### config.mk
export PLATFORM = ihp-sg13g2
export DESIGN_NAME = serial_lane_sched
export DESIGN_NICKNAME = d
export VERILOG_FILES = /design/src/rtl/serial_pkg.sv /design/src/rtl/rr_arb2.sv /design/src/rtl/serial_lane_sched.sv
export SDC_FILE = /design/constraint.sdc
export NUM_CORES = 1
export LEC_CHECK = 0
export ABC_AREA = 1
export ABC_CLOCK_PERIOD_IN_PS = 2300
export BUFFER_PORTS_ARGS = -buffer_cell sg13g2_buf_1
export CAP_MARGIN = 30
export CORE_AREA = 20 20 83 86
export DETAILED_ROUTE_END_ITERATION = 10
export DIE_AREA = 0 0 103 106
export PLACE_DENSITY = 0.61
export SLEW_MARGIN = 20
export SYNTH_ARGS = -nofsm -noshare
export SYNTH_HDL_FRONTEND = slang
export SYNTH_SLANG_ARGS = --single-unit
export TNS_END_PERCENT = 50
### constraint.sdc
create_clock -name clk -period 2.3 [get_ports clk]
set_clock_uncertainty 0.1 [all_clocks]
set_input_delay 0.23 -clock clk [delete_from_list [all_inputs] [get_ports clk]]
set_output_delay 0.23 -clock clk [all_outputs]
set_load 0.02 [all_outputs]
### src/rtl/serial_pkg.sv
// Shared definitions for the serial lane scheduler: FSM state encoding,
// requester identifiers and a counter-width helper.
package serial_pkg;

  typedef enum logic [1:0] {
    S_IDLE  = 2'd0,
    S_SHIFT = 2'd1,
    S_GAP   = 2'd2
  } state_t;

  localparam logic REQ0 = 1'b0;
  localparam logic REQ1 = 1'b1;

  // Width needed to count 0..n-1, never narrower than one bit.
  function automatic int cnt_w(input int n);
    return (n <= 2) ? 1 : $clog2(n);
  endfunction

endpackage

### src/rtl/rr_arb2.sv
// Two-way round-robin arbiter. The grant is combinational. The last-grant
// pointer advances only when the granted word is actually accepted.
module rr_arb2
  import serial_pkg::*;
(
  input  logic       clk,
  input  logic       rst,
  input  logic [1:0] req,
  input  logic       en,
  input  logic       accept,
  output logic [1:0] gnt,
  output logic       last
);

  // One-hot grant; under contention, the requester not served last wins.
  always_comb begin
    gnt = 2'b00;
    if (en) begin
      case (req)
        2'b01:   gnt = 2'b01;
        2'b10:   gnt = 2'b10;
        2'b11:   gnt = (last == REQ1) ? 2'b01 : 2'b10;
        default: gnt = 2'b00;
      endcase
    end
  end

  // Pointer starts at REQ1 so requester 0 wins the first contention.
  always_ff @(posedge clk) begin
    if (rst)
      last <= REQ1;
    else if (accept)
      last <= gnt[1];
  end

endmodule

### src/rtl/serial_lane_sched.sv
// Two-requester serial lane scheduler. It arbitrates round-robin between two
// parallel producers, captures the winning word and shifts it out MSB-first
// with frame-valid framing and a fixed inter-frame gap.
module serial_lane_sched
  import serial_pkg::*;
#(
  parameter int WIDTH = 4,
  parameter int GAP   = 1
) (
  input  logic             clk,
  input  logic             rst,
  input  logic             req0_valid,
  input  logic [WIDTH-1:0] req0_data,
  output logic             req0_ready,
  input  logic             req1_valid,
  input  logic [WIDTH-1:0] req1_data,
  output logic             req1_ready,
  output logic             sout,
  output logic             sout_en,
  output logic             frame_done,
  output logic             grant_id,
  output logic             busy
);

  localparam int CW = cnt_w(WIDTH);
  localparam int GW = cnt_w(GAP + 1);
  localparam logic [CW-1:0] BIT_LAST = CW'(WIDTH - 1);
  localparam logic [CW-1:0] BIT_PRE  = CW'(WIDTH - 2);
  localparam logic [GW-1:0] GAP_LAST = GW'(GAP - 1);

  state_t           state;
  state_t           state_nxt;
  logic [WIDTH-1:0] shreg;
  logic [CW-1:0]    bit_cnt;
  logic [GW-1:0]    gap_cnt;
  logic [1:0]       gnt;
  logic             xfer;
  logic             arb_last_unused;
  logic [WIDTH-1:0] win_data;

  rr_arb2 u_arb (
    .clk    (clk),
    .rst    (rst),
    .req    ({req1_valid, req0_valid}),
    .en     (state == S_IDLE),
    .accept (xfer),
    .gnt    (gnt),
    .last   (arb_last_unused)
  );

  assign req0_ready = gnt[0];
  assign req1_ready = gnt[1];
  assign xfer       = |gnt;
  assign win_data   = gnt[1] ? req1_data : req0_data;

  // Next-state logic: IDLE -> SHIFT on handshake, SHIFT -> GAP/IDLE after
  // the last bit, GAP -> IDLE after GAP idle cycles.
  always_comb begin
    state_nxt = state;
    case (state)
      S_IDLE:  if (xfer) state_nxt = S_SHIFT;
      S_SHIFT: if (bit_cnt == BIT_LAST) state_nxt = (GAP > 0) ? S_GAP : S_IDLE;
      S_GAP:   if (gap_cnt == GAP_LAST) state_nxt = S_IDLE;
      default: state_nxt = S_IDLE;
    endcase
  end

  // State register.
  always_ff @(posedge clk) begin
    if (rst)
      state <= S_IDLE;
    else
      state <= state_nxt;
  end

  // Shift register, counters and registered outputs. The MSB is presented at
  // the handshake edge so the first bit appears one cycle after the transfer;
  // bit_cnt always holds the index of the bit currently on sout.
  always_ff @(posedge clk) begin
    if (rst) begin
      shreg      <= '0;
      bit_cnt    <= '0;
      gap_cnt    <= '0;
      sout       <= 1'b0;
      sout_en    <= 1'b0;
      frame_done <= 1'b0;
      busy       <= 1'b0;
      grant_id   <= REQ0;
    end else begin
      sout       <= 1'b0;
      sout_en    <= 1'b0;
      frame_done <= 1'b0;
      case (state)
        S_IDLE: begin
          if (xfer) begin
            shreg    <= {win_data[WIDTH-2:0], 1'b0};
            sout     <= win_data[WIDTH-1];
            sout_en  <= 1'b1;
            busy     <= 1'b1;
            bit_cnt  <= '0;
            grant_id <= gnt[1] ? REQ1 : REQ0;
          end else begin
            busy <= 1'b0;
          end
        end
        S_SHIFT: begin
          if (bit_cnt != BIT_LAST) begin
            sout       <= shreg[WIDTH-1];
            shreg      <= {shreg[WIDTH-2:0], 1'b0};
            sout_en    <= 1'b1;
            bit_cnt    <= bit_cnt + 1'b1;
            frame_done <= (bit_cnt == BIT_PRE);
          end else begin
            gap_cnt <= '0;
            busy    <= (GAP > 0);
          end
        end
        S_GAP: begin
          gap_cnt <= gap_cnt + 1'b1;
          busy    <= (gap_cnt != GAP_LAST);
        end
        default: busy <= 1'b0;
      endcase
    end
  end

endmodule

Yosys cells after proc, flatten, opt, wreduce, memory -nomap -nowiden
Index checks and enable logic that the tools add are counted.
W data, S select, Z words.
Word-level totals
  bits in registers: 15
  input bits: 12
  output and inout port bits: 7
Cells by class
  add/sub/neg operators: 2
  equality and inequality tests: 13
  multiplexer cells: 25
  bitwise logic cells: 2
  reduce and logical (&&, ||, !) cells: 9
Operators by type and width (count)
  $mux W2: 7
  $mux W4: 3
  $ne A2 B2 Y1 const B: 6
  $pmux W2 S3: 2
  $eq A2 B2 Y1 const B: 5
  $pmux W4 S2: 1
  $mux W1: 7
  $pmux W1 S2: 3
  $reduce_and A3 Y1: 2
  $eq A2 B1 Y1 const B: 2
  $pmux W2 S2: 1
  $reduce_and A2 Y1: 2
  $reduce_bool A2 Y1: 2
  $pmux W1 S3: 1
  $reduce_or A3 Y1: 1
  $add A2 B1 Y2 const B: 1
  $logic_not A2 Y1: 1
  $not A1 Y1: 2
  $reduce_or A2 Y1: 1
  $add A1 B1 Y1 const B: 1

Depth between registers and ports, before layout
Gate-level depths: netlist (run 1).
  depth after elaboration: 6
  depth in mapped cells: 8
  gate-level depth less buffers: 7

Hierarchy
From an unflattened synthesis (run 1), not the netlist that was laid out.
Unflattened totals
  cell total of the unflattened synthesis: 99
  area, all modules: 1355.4 um^2
Modules (own cells, without submodules)
  serial_lane_sched: times used 1, cells an instance 86, area each 1212.0 um^2, sequential area each 636.9 um^2
  rr_arb2: times used 1, cells an instance 13, area each 143.3 um^2, sequential area each 49.0 um^2

Worst setup path after synthesis (run 1)
OpenSTA, ideal clock, no wires.
  path type: register to register
  from: register state[1]
  to: register shreg[3]
  setup time: 0.120 ns
  arrival time: 0.733 ns
  required time: 2.080 ns
  slack: 1.348 ns
  cell stages (with the launch flop): 8
  path buffers: 0
  clock period less this slack: 0.952 ns
  cells stage by stage: dfrbpq_1 > nor2_2 > nand3_1 > inv_1 > nor2_1 > nor2_1 > nor2_1 > nor2_1
On the way
  cells in the longest elaborated chain, start to end: 5
RTL lines
  from (decl): RTL line serial_lane_sched.sv:31  | state_t state;
  from (signal assigned): RTL line serial_lane_sched.sv:73  | state <= state_nxt;
  $logic_not A2 Y1 *: RTL line serial_lane_sched.sv:45  | .en (state == S_IDLE),
  $mux W2 *: RTL line rr_arb2.sv:18  | if (en) begin
  via req1_ready: RTL line serial_lane_sched.sv:17  | output logic req1_ready,
  $mux W4 / $reduce_or A2 Y1 (equally long branches): RTL line serial_lane_sched.sv:54, serial_lane_sched.sv:53
  $mux W4 / $ne A2 B2 Y1 (equally long branches)
  $pmux W4 S2 / $reduce_and A3 Y1 (equally long branches)
  to (signal assigned): RTL line serial_lane_sched.sv:96  | shreg <= {win_data[WIDTH-2:0], 1'b0};
  to (signal assigned): RTL line serial_lane_sched.sv:109  | shreg <= {shreg[WIDTH-2:0], 1'b0};
  to (decl): RTL line serial_lane_sched.sv:33  | logic [WIDTH-1:0] shreg;
The timed path passes the listed nets; every way through them passes the cells marked *. The select of a mux whose other input is x is not followed.
A chain may end at the register's enable or synchronous reset.

Worst setup path in the final report (run 1)
  from: register state[1]
  to: output port req0_ready
On the way
  cells in the longest elaborated chain, start to end: 2
RTL lines
  $logic_not A2 Y1: RTL line serial_lane_sched.sv:45
  $mux W2: RTL line rr_arb2.sv:18
  to (decl): RTL line serial_lane_sched.sv:14  | output logic req0_ready,
No other way between the ends.

==> impl_metrics.toml, run 1 <==
[die]
die_x_um = 103
rows = 16
die_h_um = 106
n_tap_cell = 0
ios = 19
core-area_um2 = 3770
start_util_pct = 36.1
dieArea_um2 = 10900

[setup_path]
crit_path_max_fanout = 8
criticalPathCategory = "flip-flop to output pin"
worst_ep_required_time_ps = 1970
end_kind = "output pin"
cp-start-kind = "flip-flop"
cp_data_arrival_time_ps = 1020
worst-r2r-cell-count = 6

[sta]
finalSetupViolations = 0
slew_violations = 0
hold_violations = 0
min_period_ps = 1350
fin_setup_tns_ps = 0
worst_pin_slew_ps = 294
rsz0062_at_grt = "false"
drv_fanout = 0
max_freq_mhz = 739
slew_headroom_pct = 88.3
timing.final.crit_share_pct = 58.8

[drt]
drt_wl_total_um = 2350
wl_per_cell_um = 18.2
drc = 0
first_pass_iters = 4
num_vias = 636
post_drt_via_cell_ratio = 4.93
drtAntennaViolNets = 0
drtIter0Drc = 28

[place]
dp_hpwl_um = 1970
place_congestion = 0.489
port_buffers = 18
dpl_cell_area_um2 = 1570

[logic_synthesis]
synth_cell_type_count = 18
yosysSeqAreaShare_pct = 50.3
ys_ff_latch = 14
yosysWarningCount = 1
syn-cell-area_um2 = 1360
syn_area_per_cell_um2 = 14.2
syn_inst = 96

[clock_tree]
root_buffer = "buf_2"
cts_resized = 0
clock-sinks = 14
cts_tree = "done"
clock_path_buffers = 2
cts.reportedPaths.clkPinSlew_ps = 70
clkLatencyLatePin_ps = 170
ctsHoldBuffers = 0
postCtsSetupRepairBufs = 0
numCtsBuffers = 3
h-tree-depth = 1

[cells_and_area]
antenna_cells = 0
num-fill-cells = 253
nets = 143
stdcell_area_um2 = 1590
synthToLayoutAreaGrowth_pct = 16.9
drive_above_1_share_pct = 7.75

[worst_hold_path]
min_path_cells = 2
hp-class = "input port to flip-flop"

[grt]
grtUsageTotal_pct = 3.25
antenna_found_initial = 0
grt_pass1_vias = 662
grt_max_degree = 9
grt_pass1_wl_um = 3900
globalRouteOverflowTotal = 0

[run]
maxCapViolCount = 0

[pwr]
p_per_area_nw_per_um2 = 313
peakVddDrop_v = 0.00222
p_leak_nw = 138

[run_status]
outcome = "complete, no violations"
[path summary, 6_finish.rpt]
kind                              to  slack, ps                    start
max                       req0_ready        950    state[1]$_SDFFE_PP0P_
min          bit_cnt[0]$_SDFFE_PP0P_        140                      rst
max reg2reg    shreg[1]$_SDFFE_PP0P_       1010    state[1]$_SDFFE_PP0P_
min reg2reg    frame_done$_SDFF_PP0_        200  bit_cnt[1]$_SDFFE_PP0P_
[cells by family (layout without fill, tap and decap cells)]
kind of cell | after synthesis | after routing | synth area share [%]
AOI/OAI and AO/OA | 9 | 9 | 6.12
other | 1 | 14 | 0.533
DFF | 14 | 14 | 50.3
and+or+nand+nor | 54 | 54 | 34.0
buffers and inverters | 18 | 38 | 9.05
[area by class of cell]
type	instances	area [um^2]	area share, %
Clock buffer	3	27.2	1.71
Inverter	15	87.1	5.47
Multi-Input combinational cell	63	546	34.3
Sequential cell	14	686	43.1
Tie cell	14	102	6.38
Timing Repair Buffer	20	145	9.11
[critical path: stages, from the launching register on]
cell	delay [ps]
dfrbpq_1	240
nor2_2	120
nand3_1	290
inv_1	70
buf_1	130
[sequential cells by signal, summed over array words and instances (netlist names)]
signal	count
grant_id	1
frame_done	1
sout_en	1
state	2
u_arb.last	1
shreg	3
gap_cnt	1
sout	1
bit_cnt	2
busy	1
[power by group]
group          switching (mW)  internal [mW]  total, mW
clock network          0.0456         0.0263     0.0720
logic                  0.0463         0.0250     0.0713
registers             0.00674          0.348      0.355
total                  0.0986          0.399      0.498
[cell usage after synthesis]
| cell | n | area share [%] |
|---|---|---|
| nand2_1 | 16 | 8.5 |
| dfrbpq_1 | 14 | 50 |
| inv_1 | 14 | 5.6 |
| nand3_1 | 10 | 6.7 |
| nor2_1 | 10 | 5.3 |
| a21oi_1 | 7 | 4.7 |
| nand2b_1 | 5 | 3.3 |
| nor2_2 | 4 | 3.2 |
| nor3_1 | 4 | 2.7 |
| nand4_1 | 3 | 2.4 |
| buf_4 | 2 | 2.1 |
| a22oi_1 | 1 | 0.80 |
| buf_1 | 1 | 0.53 |
| inv_4 | 1 | 0.80 |
| nand2_2 | 1 | 0.80 |
| nand2b_2 | 1 | 1.1 |
| o21ai_1 | 1 | 0.67 |
| tiehi | 1 | 0.53 |
[metrics by stage]
| stage | hold slack [ps] | cells | util (%) | power (mW) | setup slack (ps) |
|---|---|---|---|---|---|
| finish | 136 | 129 | 42.2 | 0.498 | 948 |
| global route | 134 | 129 | 42.2 | 0.521 | 842 |
| CTS | 127 | 129 | 42.2 | 0.503 | 924 |
| detailed placement | 182 | 126 | 41.5 | 0.433 | 1010 |
| global placement | 178 | 126 | 41.5 | 0.432 | 1050 |
| floorplan | 164 | 109 | - | 0.415 | 1350 |
[placed cells by master (no fill, tap or decap), types with 3 or more instances in the layout]
| cell | Yosys | layout |
|---|---|---|
| tiehi | 1 | 14 |
| nor3_1 | 4 | 4 |
| nand2_1 | 16 | 16 |
| a21oi_1 | 7 | 7 |
| inv_1 | 14 | 14 |
| nand2b_1 | 5 | 5 |
| nand3_1 | 10 | 10 |
| buf_2 | 0 | 3 |
| buf_1 | 1 | 20 |
| dfrbpq_1 | 14 | 14 |
| nor2_2 | 4 | 4 |
| nor2_1 | 10 | 10 |
| nand4_1 | 3 | 3 |
[metal layers]
metal   global-route usage, %  vias to the layer above  wire length [um]
Metal5                      0                        -                 0
Metal4                      0                        0                 3
Metal3                   5.00                        2              1030
Metal2                   8.51                      267              1310
Metal1                      -                      367                 -
Note: power is estimated with default switching activity, not from simulation.
==> run 2: changes to the inputs <==
--- a/config.mk
+++ b/config.mk
@@ -5,14 +5,14 @@
 export SDC_FILE = /design/constraint.sdc
 export NUM_CORES = 1
 export LEC_CHECK = 0
-export ABC_AREA = 1
-export ABC_CLOCK_PERIOD_IN_PS = 2300
+export ABC_AREA = 0
+export ABC_CLOCK_PERIOD_IN_PS = 1100
 export BUFFER_PORTS_ARGS = -buffer_cell sg13g2_buf_1
 export CAP_MARGIN = 30
 export CORE_AREA = 20 20 83 86
 export DETAILED_ROUTE_END_ITERATION = 10
 export DIE_AREA = 0 0 103 106
-export PLACE_DENSITY = 0.61
+export PLACE_DENSITY = 0.64
 export SLEW_MARGIN = 20
 export SYNTH_ARGS = -nofsm -noshare
 export SYNTH_HDL_FRONTEND = slang
==> constraint.sdc (replaced) <==
create_clock -name clk -period 1.1 [get_ports clk]
set_clock_uncertainty 0.1 [all_clocks]
set_input_delay 0.11 -clock clk [delete_from_list [all_inputs] [get_ports clk]]
set_output_delay 0.11 -clock clk [all_outputs]
set_load 0.02 [all_outputs]
==> run 2 against run 1 <==
  * Combinational power is 110% higher
  * Largest power group unchanged
  * Die area stayed put
  * Clock power is 110% higher
  * Design area is 8.8% higher
==> impl_metrics.toml, run 2 <==
[cells_and_area]
synthToLayoutAreaGrowth_pct = 24.5
largest_reg_flops = 3
layout.cells.non_filler = 138
drive_above_1_share_pct = 9.42
final_common_cell = "buf_1"
top_regs = "shreg: 3 flops, bit_cnt: 2 flops, state: 2 flops"
antenna_cells = 0
max_flop_register = "shreg"
final_cell_mix = "27 x buf_1, 14 x tiehi, 12 x nor2_1, 12 x dfrbpq_1, 11 x inv_1"
nets = 152

[place]
dp_hpwl_um = 2070
dp.cells = 129
port_buffers = 18
place_congestion = 0.524

[sta]
finalSetupViolations = 0
fin_setup_tns_ps = 0
slew_headroom_pct = 93.9
max_freq_mhz = 975
drv_fanout = 0
min_period_ps = 1030
timing.final.crit_share_pct = 93.3
slew_violations = 0
worst_pin_slew_ps = 153
hold_violations = 0

[setup_path]
crit_path_max_fanout = 3
criticalPathCategory = "flip-flop to output pin"
cp_common_cell = "buf_2"
cp-start-kind = "flip-flop"
reg2reg_slack_ps = 90
critPathSlowestCell = "dfrbpq_2"
worst_ep_required_time_ps = 890
startpoint = "state[0]$_SDFFE_PP0P_"
path_cells = "nor2_2 -> buf_2 -> nand2_1 -> a21oi_1 -> buf_2"
r2r-end = "shreg[2]$_SDFFE_PP0P_"
timing.rr.start = "state[1]$_SDFFE_PP0P_"
slowest_delay_ps = 210
worst-r2r-cell-count = 6
cp_data_arrival_time_ps = 820
end_kind = "output pin"
crit_end = "req0_ready"

[grt]
grtUsageTotal_pct = 3.43
grt_pass1_vias = 711
antenna_found_initial = 0
globalRouteOverflowTotal = 0
grt_max_degree = 9
grt_pass1_wl_um = 4080

[logic_synthesis]
yosys.area_share.simple_pct = 25.9
yosysSeqAreaShare_pct = 49.3
syn_inst = 93
synth_compound_area_share_pct = 14.2
synth_area_leaders = "dfrbpq_1 49%, nor2_1 6.3%, a21oi_1 4.6%"
synth_cell_type_count = 24
synth-xor-area-share_pct = 0
ys.flop_type = "dfrbpq_1"
synth_top_area_share_pct = 49.3
synth_comb_area_leader = "simple AND/OR/NAND/NOR gates"
syn-cell-area_um2 = 1390
yosysWarningCount = 1
ys_ff_latch = 14
yosysMostFrequentCell = "dfrbpq_1"
syn_area_per_cell_um2 = 15.0
yosys-top-cells-count = "14 x dfrbpq_1, 12 x nor2_1, 11 x inv_1"
yosysTopAreaCell = "dfrbpq_1"
synth_mux_area_share_pct = 3.91

[clock_tree]
root_buffer = "buf_2"
clock-sinks = 14
clock_path_buffers = 2
h-tree-depth = 1
ctsHoldBuffers = 0
numCtsBuffers = 3
cts.reportedPaths.clkPinSlew_ps = 80
cts_tree = "done"
clkLatencyLatePin_ps = 170

[run]
maxCapViolCount = 0

[die]
start_util_pct = 36.9
dieArea_um2 = 10900
core-area_um2 = 3770
n_tap_cell = 0
ios = 19
die_x_um = 103
die_h_um = 106
rows = 16

[drt]
post_drt_via_cell_ratio = 5.12
drtAntennaViolNets = 0
drtIter0Drc = 35
wl_per_cell_um = 18.3
first_pass_iters = 4
num_vias = 706
drt_wl_total_um = 2520
drc = 0

[run_status]
outcome = "complete, no violations"

[worst_hold_path]
hp-class = "input port to flip-flop"

[pwr]
p_per_area_nw_per_um2 = 598
p_leak_nw = 133
peakVddDrop_v = 0.00374
==> run 2: worst max-delay path: cells and delay by family, from the launching register on <==
family,cells,cell delay (ps)
simple gates,2,150
compound gates,1,80
flops,1,210
buf+inv,2,200
==> run 2: worst min path at each step <==
stage,slack (ps),to,startpoint,cells after the start
4_1_cts,50,sout$_SDFF_PP0_,req0_data[3],3
3_3_place_gp,190,shreg[2]$_SDFFE_PP0P_,shreg[2]$_SDFFE_PP0P_,2
5_1_grt,80,sout$_SDFF_PP0_,req0_data[3],3
3_5_place_dp,190,shreg[2]$_SDFFE_PP0P_,shreg[2]$_SDFFE_PP0P_,2
6_report,50,sout$_SDFF_PP0_,req0_data[3],3
2_1_floorplan,140,sout$_SDFF_PP0_,req0_data[3],2
==> run 2: layout make-up <==
class	count	area, um^2
fill	243	2040
inverter	11	59.9
tie	14	102
multi-input combinational	64	613
clock buffer	3	27.2
timing repair buffer	32	241
sequential	14	689
==> run 2: report_power, final <==
| part | internal (mW) | total (mW) | switching, mW |
|---|---|---|---|
| Sequential | 0.721 | 0.732 | 0.0112 |
| Clock | 0.0550 | 0.153 | 0.0976 |
| Combinational | 0.0653 | 0.152 | 0.0864 |
==> run 2: routing by layer <==
metal	up-vias	routed length [um]	GRT usage (%)
Metal1	399	-	-
Metal2	297	1400	9.47
Metal3	10	1080	4.94
Metal4	0	49	0
Metal5	-	0	0
==> run 2: cell families (layout without fill, tap and decap cells) <==
logic type	after synthesis	after routing
compound gates	19	19
mux	3	3
simple gates	42	42
other cells	1	14
flops	14	14
buf+inv	14	46
==> run 2: timing repair <==
item / CTS / global route
hold endpoints to repair: 0 / 0
setup buffers: 2 / 4
endpoints found under the setup margin: 2 / 4
gates resized for setup: 2 / 4
pin swaps: 1 / 1
==> run 2: metrics by stage <==
stage	hold slack (ps)	power (mW)	setup slack [ps]	util, %	cell area (um^2)
floorplan	139	0.841	196	-	1490
global placement	188	0.886	107	43.7	1650
detailed placement	189	0.888	79.9	43.7	1650
CTS	49.8	1.04	25.8	45.0	1700
global route	76.5	1.08	-5.09	45.9	1730
finish	50.0	1.04	74.0	45.9	1730
==> run 3: changes to the inputs <==
--- a/config.mk
+++ b/config.mk
@@ -5,14 +5,15 @@
 export SDC_FILE = /design/constraint.sdc
 export NUM_CORES = 1
 export LEC_CHECK = 0
-export ABC_AREA = 0
-export ABC_CLOCK_PERIOD_IN_PS = 1100
+export ABC_CLOCK_PERIOD_IN_PS = 900
 export BUFFER_PORTS_ARGS = -buffer_cell sg13g2_buf_1
 export CAP_MARGIN = 30
-export CORE_AREA = 20 20 83 86
+export CELL_PAD_IN_SITES_DETAIL_PLACEMENT = 2
+export CELL_PAD_IN_SITES_GLOBAL_PLACEMENT = 2
+export CORE_MARGIN = 20
+export CORE_UTILIZATION = 30
 export DETAILED_ROUTE_END_ITERATION = 10
-export DIE_AREA = 0 0 103 106
-export PLACE_DENSITY = 0.64
+export PLACE_DENSITY = 0.8
 export SLEW_MARGIN = 20
 export SYNTH_ARGS = -nofsm -noshare
 export SYNTH_HDL_FRONTEND = slang
==> constraint.sdc (replaced) <==
create_clock -name clk -period 0.9 [get_ports clk]
set_clock_uncertainty 0.1 [all_clocks]
set_input_delay 0.09 -clock clk [delete_from_list [all_inputs] [get_ports clk]]
set_output_delay 0.09 -clock clk [all_outputs]
set_load 0.02 [all_outputs]
==> run 3 against run 2 <==
  * The flow now finishes with violations (setup timing)
  * Register-to-register slack lost 230 ps
  * Sequential cell count is the same
  * Global-route usage increased by 1.5 points
  * Clock power increased by 29%
  * Via count up 20%
  * Final cell count increased by 15%
  * Hold slack got worse by 28 ps
  * Largest cell class unchanged
==> impl_metrics.toml, run 3 (synthesis gave the netlist of run 2 again) <==
[sta]
rsz0062_at_grt = "true"
slew_headroom_pct = 91.7
fin_ws_ps = -138
slew_violations = 0
finalSetupViolations = 14
hold_violations = 0
drv_fanout = 0
min_period_ps = 1040
worst_pin_slew_ps = 207
max_freq_mhz = 963
timing.final.crit_share_pct = 115

[grt]
antenna_found_initial = 0
grt_pass1_wl_um = 6360
globalRouteOverflowTotal = 0
grt_max_degree = 8
grtUsageTotal_pct = 4.92
grt_pass1_vias = 938

[setup_path]
criticalPathCategory = "flip-flop to flip-flop"
startpoint = "state[1]$_SDFFE_PP0P_"
cp_data_arrival_time_ps = 1000
r2r-end = "shreg[3]$_SDFFE_PP0P_"
crit_path_max_fanout = 5
reg2reg_slack_ps = -140
slowest_delay_ps = 220
timing.rr.start = "state[1]$_SDFFE_PP0P_"
cp_common_cell = "buf_2"
critPathSlowestCell = "dfrbpq_2"
crit_end = "shreg[3]$_SDFFE_PP0P_"
cp-start-kind = "flip-flop"
worst-r2r-cell-count = 7
end_kind = "flip-flop"
path_cells = "nor2_2 -> buf_2 -> buf_1 -> a22oi_1 -> buf_2 -> nand2_2 -> o21ai_1"
worst_ep_required_time_ps = 860

[die]
core-area_um2 = 4350
rows = 17
die_x_um = 108
dieArea_um2 = 11700
die_h_um = 108
n_tap_cell = 0
ios = 19
start_util_pct = 32.0

[drt]
drtIter0Drc = 47
drc = 0
drtAntennaViolNets = 0
num_vias = 849
first_pass_iters = 4
post_drt_via_cell_ratio = 5.34
drt_wl_total_um = 4120
wl_per_cell_um = 25.9

[cells_and_area]
top_regs = "shreg: 3 flops, bit_cnt: 2 flops, state: 2 flops"
nets = 173
drive_above_1_share_pct = 18.9
antenna_cells = 0
max_flop_register = "shreg"
largest_reg_flops = 3
final_cell_mix = "36 x buf_1, 15 x buf_2, 14 x tiehi"
synthToLayoutAreaGrowth_pct = 42.9
stdcell_area_um2 = 1990
layout.cells.non_filler = 159
final_common_cell = "buf_1"

[worst_hold_path]
hp-class = "input port to flip-flop"

[pwr]
peakVddDrop_v = 0.00519
p_leak_nw = 152
p_per_area_nw_per_um2 = 683

[place]
dp.cells = 145
dp_hpwl_um = 2910
dpl_cell_area_um2 = 1770
port_buffers = 18
place_congestion = 0.505

[clock_tree]
cts.reportedPaths.clkPinSlew_ps = 80
clock_path_buffers = 2
clkLatencyLatePin_ps = 180
h-tree-depth = 1
root_buffer = "buf_2"
numCtsBuffers = 3
ctsHoldBuffers = 0
clock-sinks = 14
cts_tree = "done"

[run_status]
violations = "setup timing"
outcome = "finished, violations left"

[run]
maxCapViolCount = 0
## run 3: cell types whose count changed in the layout (fill, tap and decap cells not counted)
cell     previous run  this run
buf_1              27        36
buf_2               8        15
buf_8               0         4
nand2_1             7         5
nand2_2             0         2
a21oi_1             7         6
a21oi_2             1         2
and2_1              3         2
and2_2              0         1
buf_4               0         1
nor2_1             12        11
nor2_2              1         2
## run 3: worst min-delay path by stage
stage | from | to | slack (ps) | cells after the start
2_1_floorplan | req0_data[3] | sout$_SDFF_PP0_ | 120 | 2
3_3_place_gp | shreg[2]$_SDFFE_PP0P_ | shreg[2]$_SDFFE_PP0P_ | 190 | 2
3_5_place_dp | shreg[2]$_SDFFE_PP0P_ | shreg[2]$_SDFFE_PP0P_ | 200 | 2
4_1_cts | rst | grant_id$_SDFFE_PP0P_ | 10 | 2
5_1_grt | req0_data[3] | sout$_SDFF_PP0_ | 20 | 3
6_report | rst | grant_id$_SDFFE_PP0P_ | 20 | 2
## run 3: area by class of cell
type	count	area (um^2)
multi-input combinational	64	631
timing repair buffer	53	479
inverter	11	59.9
fill	309	2360
clock buffer	3	27.2
sequential	14	689
tie	14	102
## run 3: critical path: cells and delay by family (launching register included)
kind	cells	cell delay (ps)
buffers and inverters	3	290
flip-flops	1	220
AO/OA/AOI/OAI	2	220
AND/OR/NAND/NOR	2	90
## run 3: stage by stage
stage	util [%]	worst slack, ps	setup TNS (ps)	hold slack, ps	power, mW
6_report	45.7	-138	-1160	22.3	1.36
5_1_grt	45.7	-238	-2340	19.1	1.41
4_1_cts	44.6	-133	-1110	11.1	1.35
3_5_place_dp	40.7	-61.6	-337	199	1.12
3_3_place_gp	40.7	-38.8	-58.4	188	1.10
2_1_floorplan	-	3.56	0	119	1.03
## run 3: repair_timing
action	in CTS	in global routing
pin swaps	8	3
resized for setup	16	9
endpoints found under the setup margin	14	16
setup buffers	10	2
cloned	0	0
## run 3: where the power goes
part	total (mW)	switching (mW)	internal, mW
logic	0.265	0.139	0.126
registers	0.895	0.0158	0.879
clock network	0.198	0.130	0.0675
## run 3: layer usage
layer   global-route usage (%)  share of wire, %  up-vias  wire, um
Metal3                    6.87                38       10      1580
Metal1                       -                 -      442         -
Metal2                    13.8                61      397      2500
Metal5                       0                 0        -         0
Metal4                       0              0.87        0        36
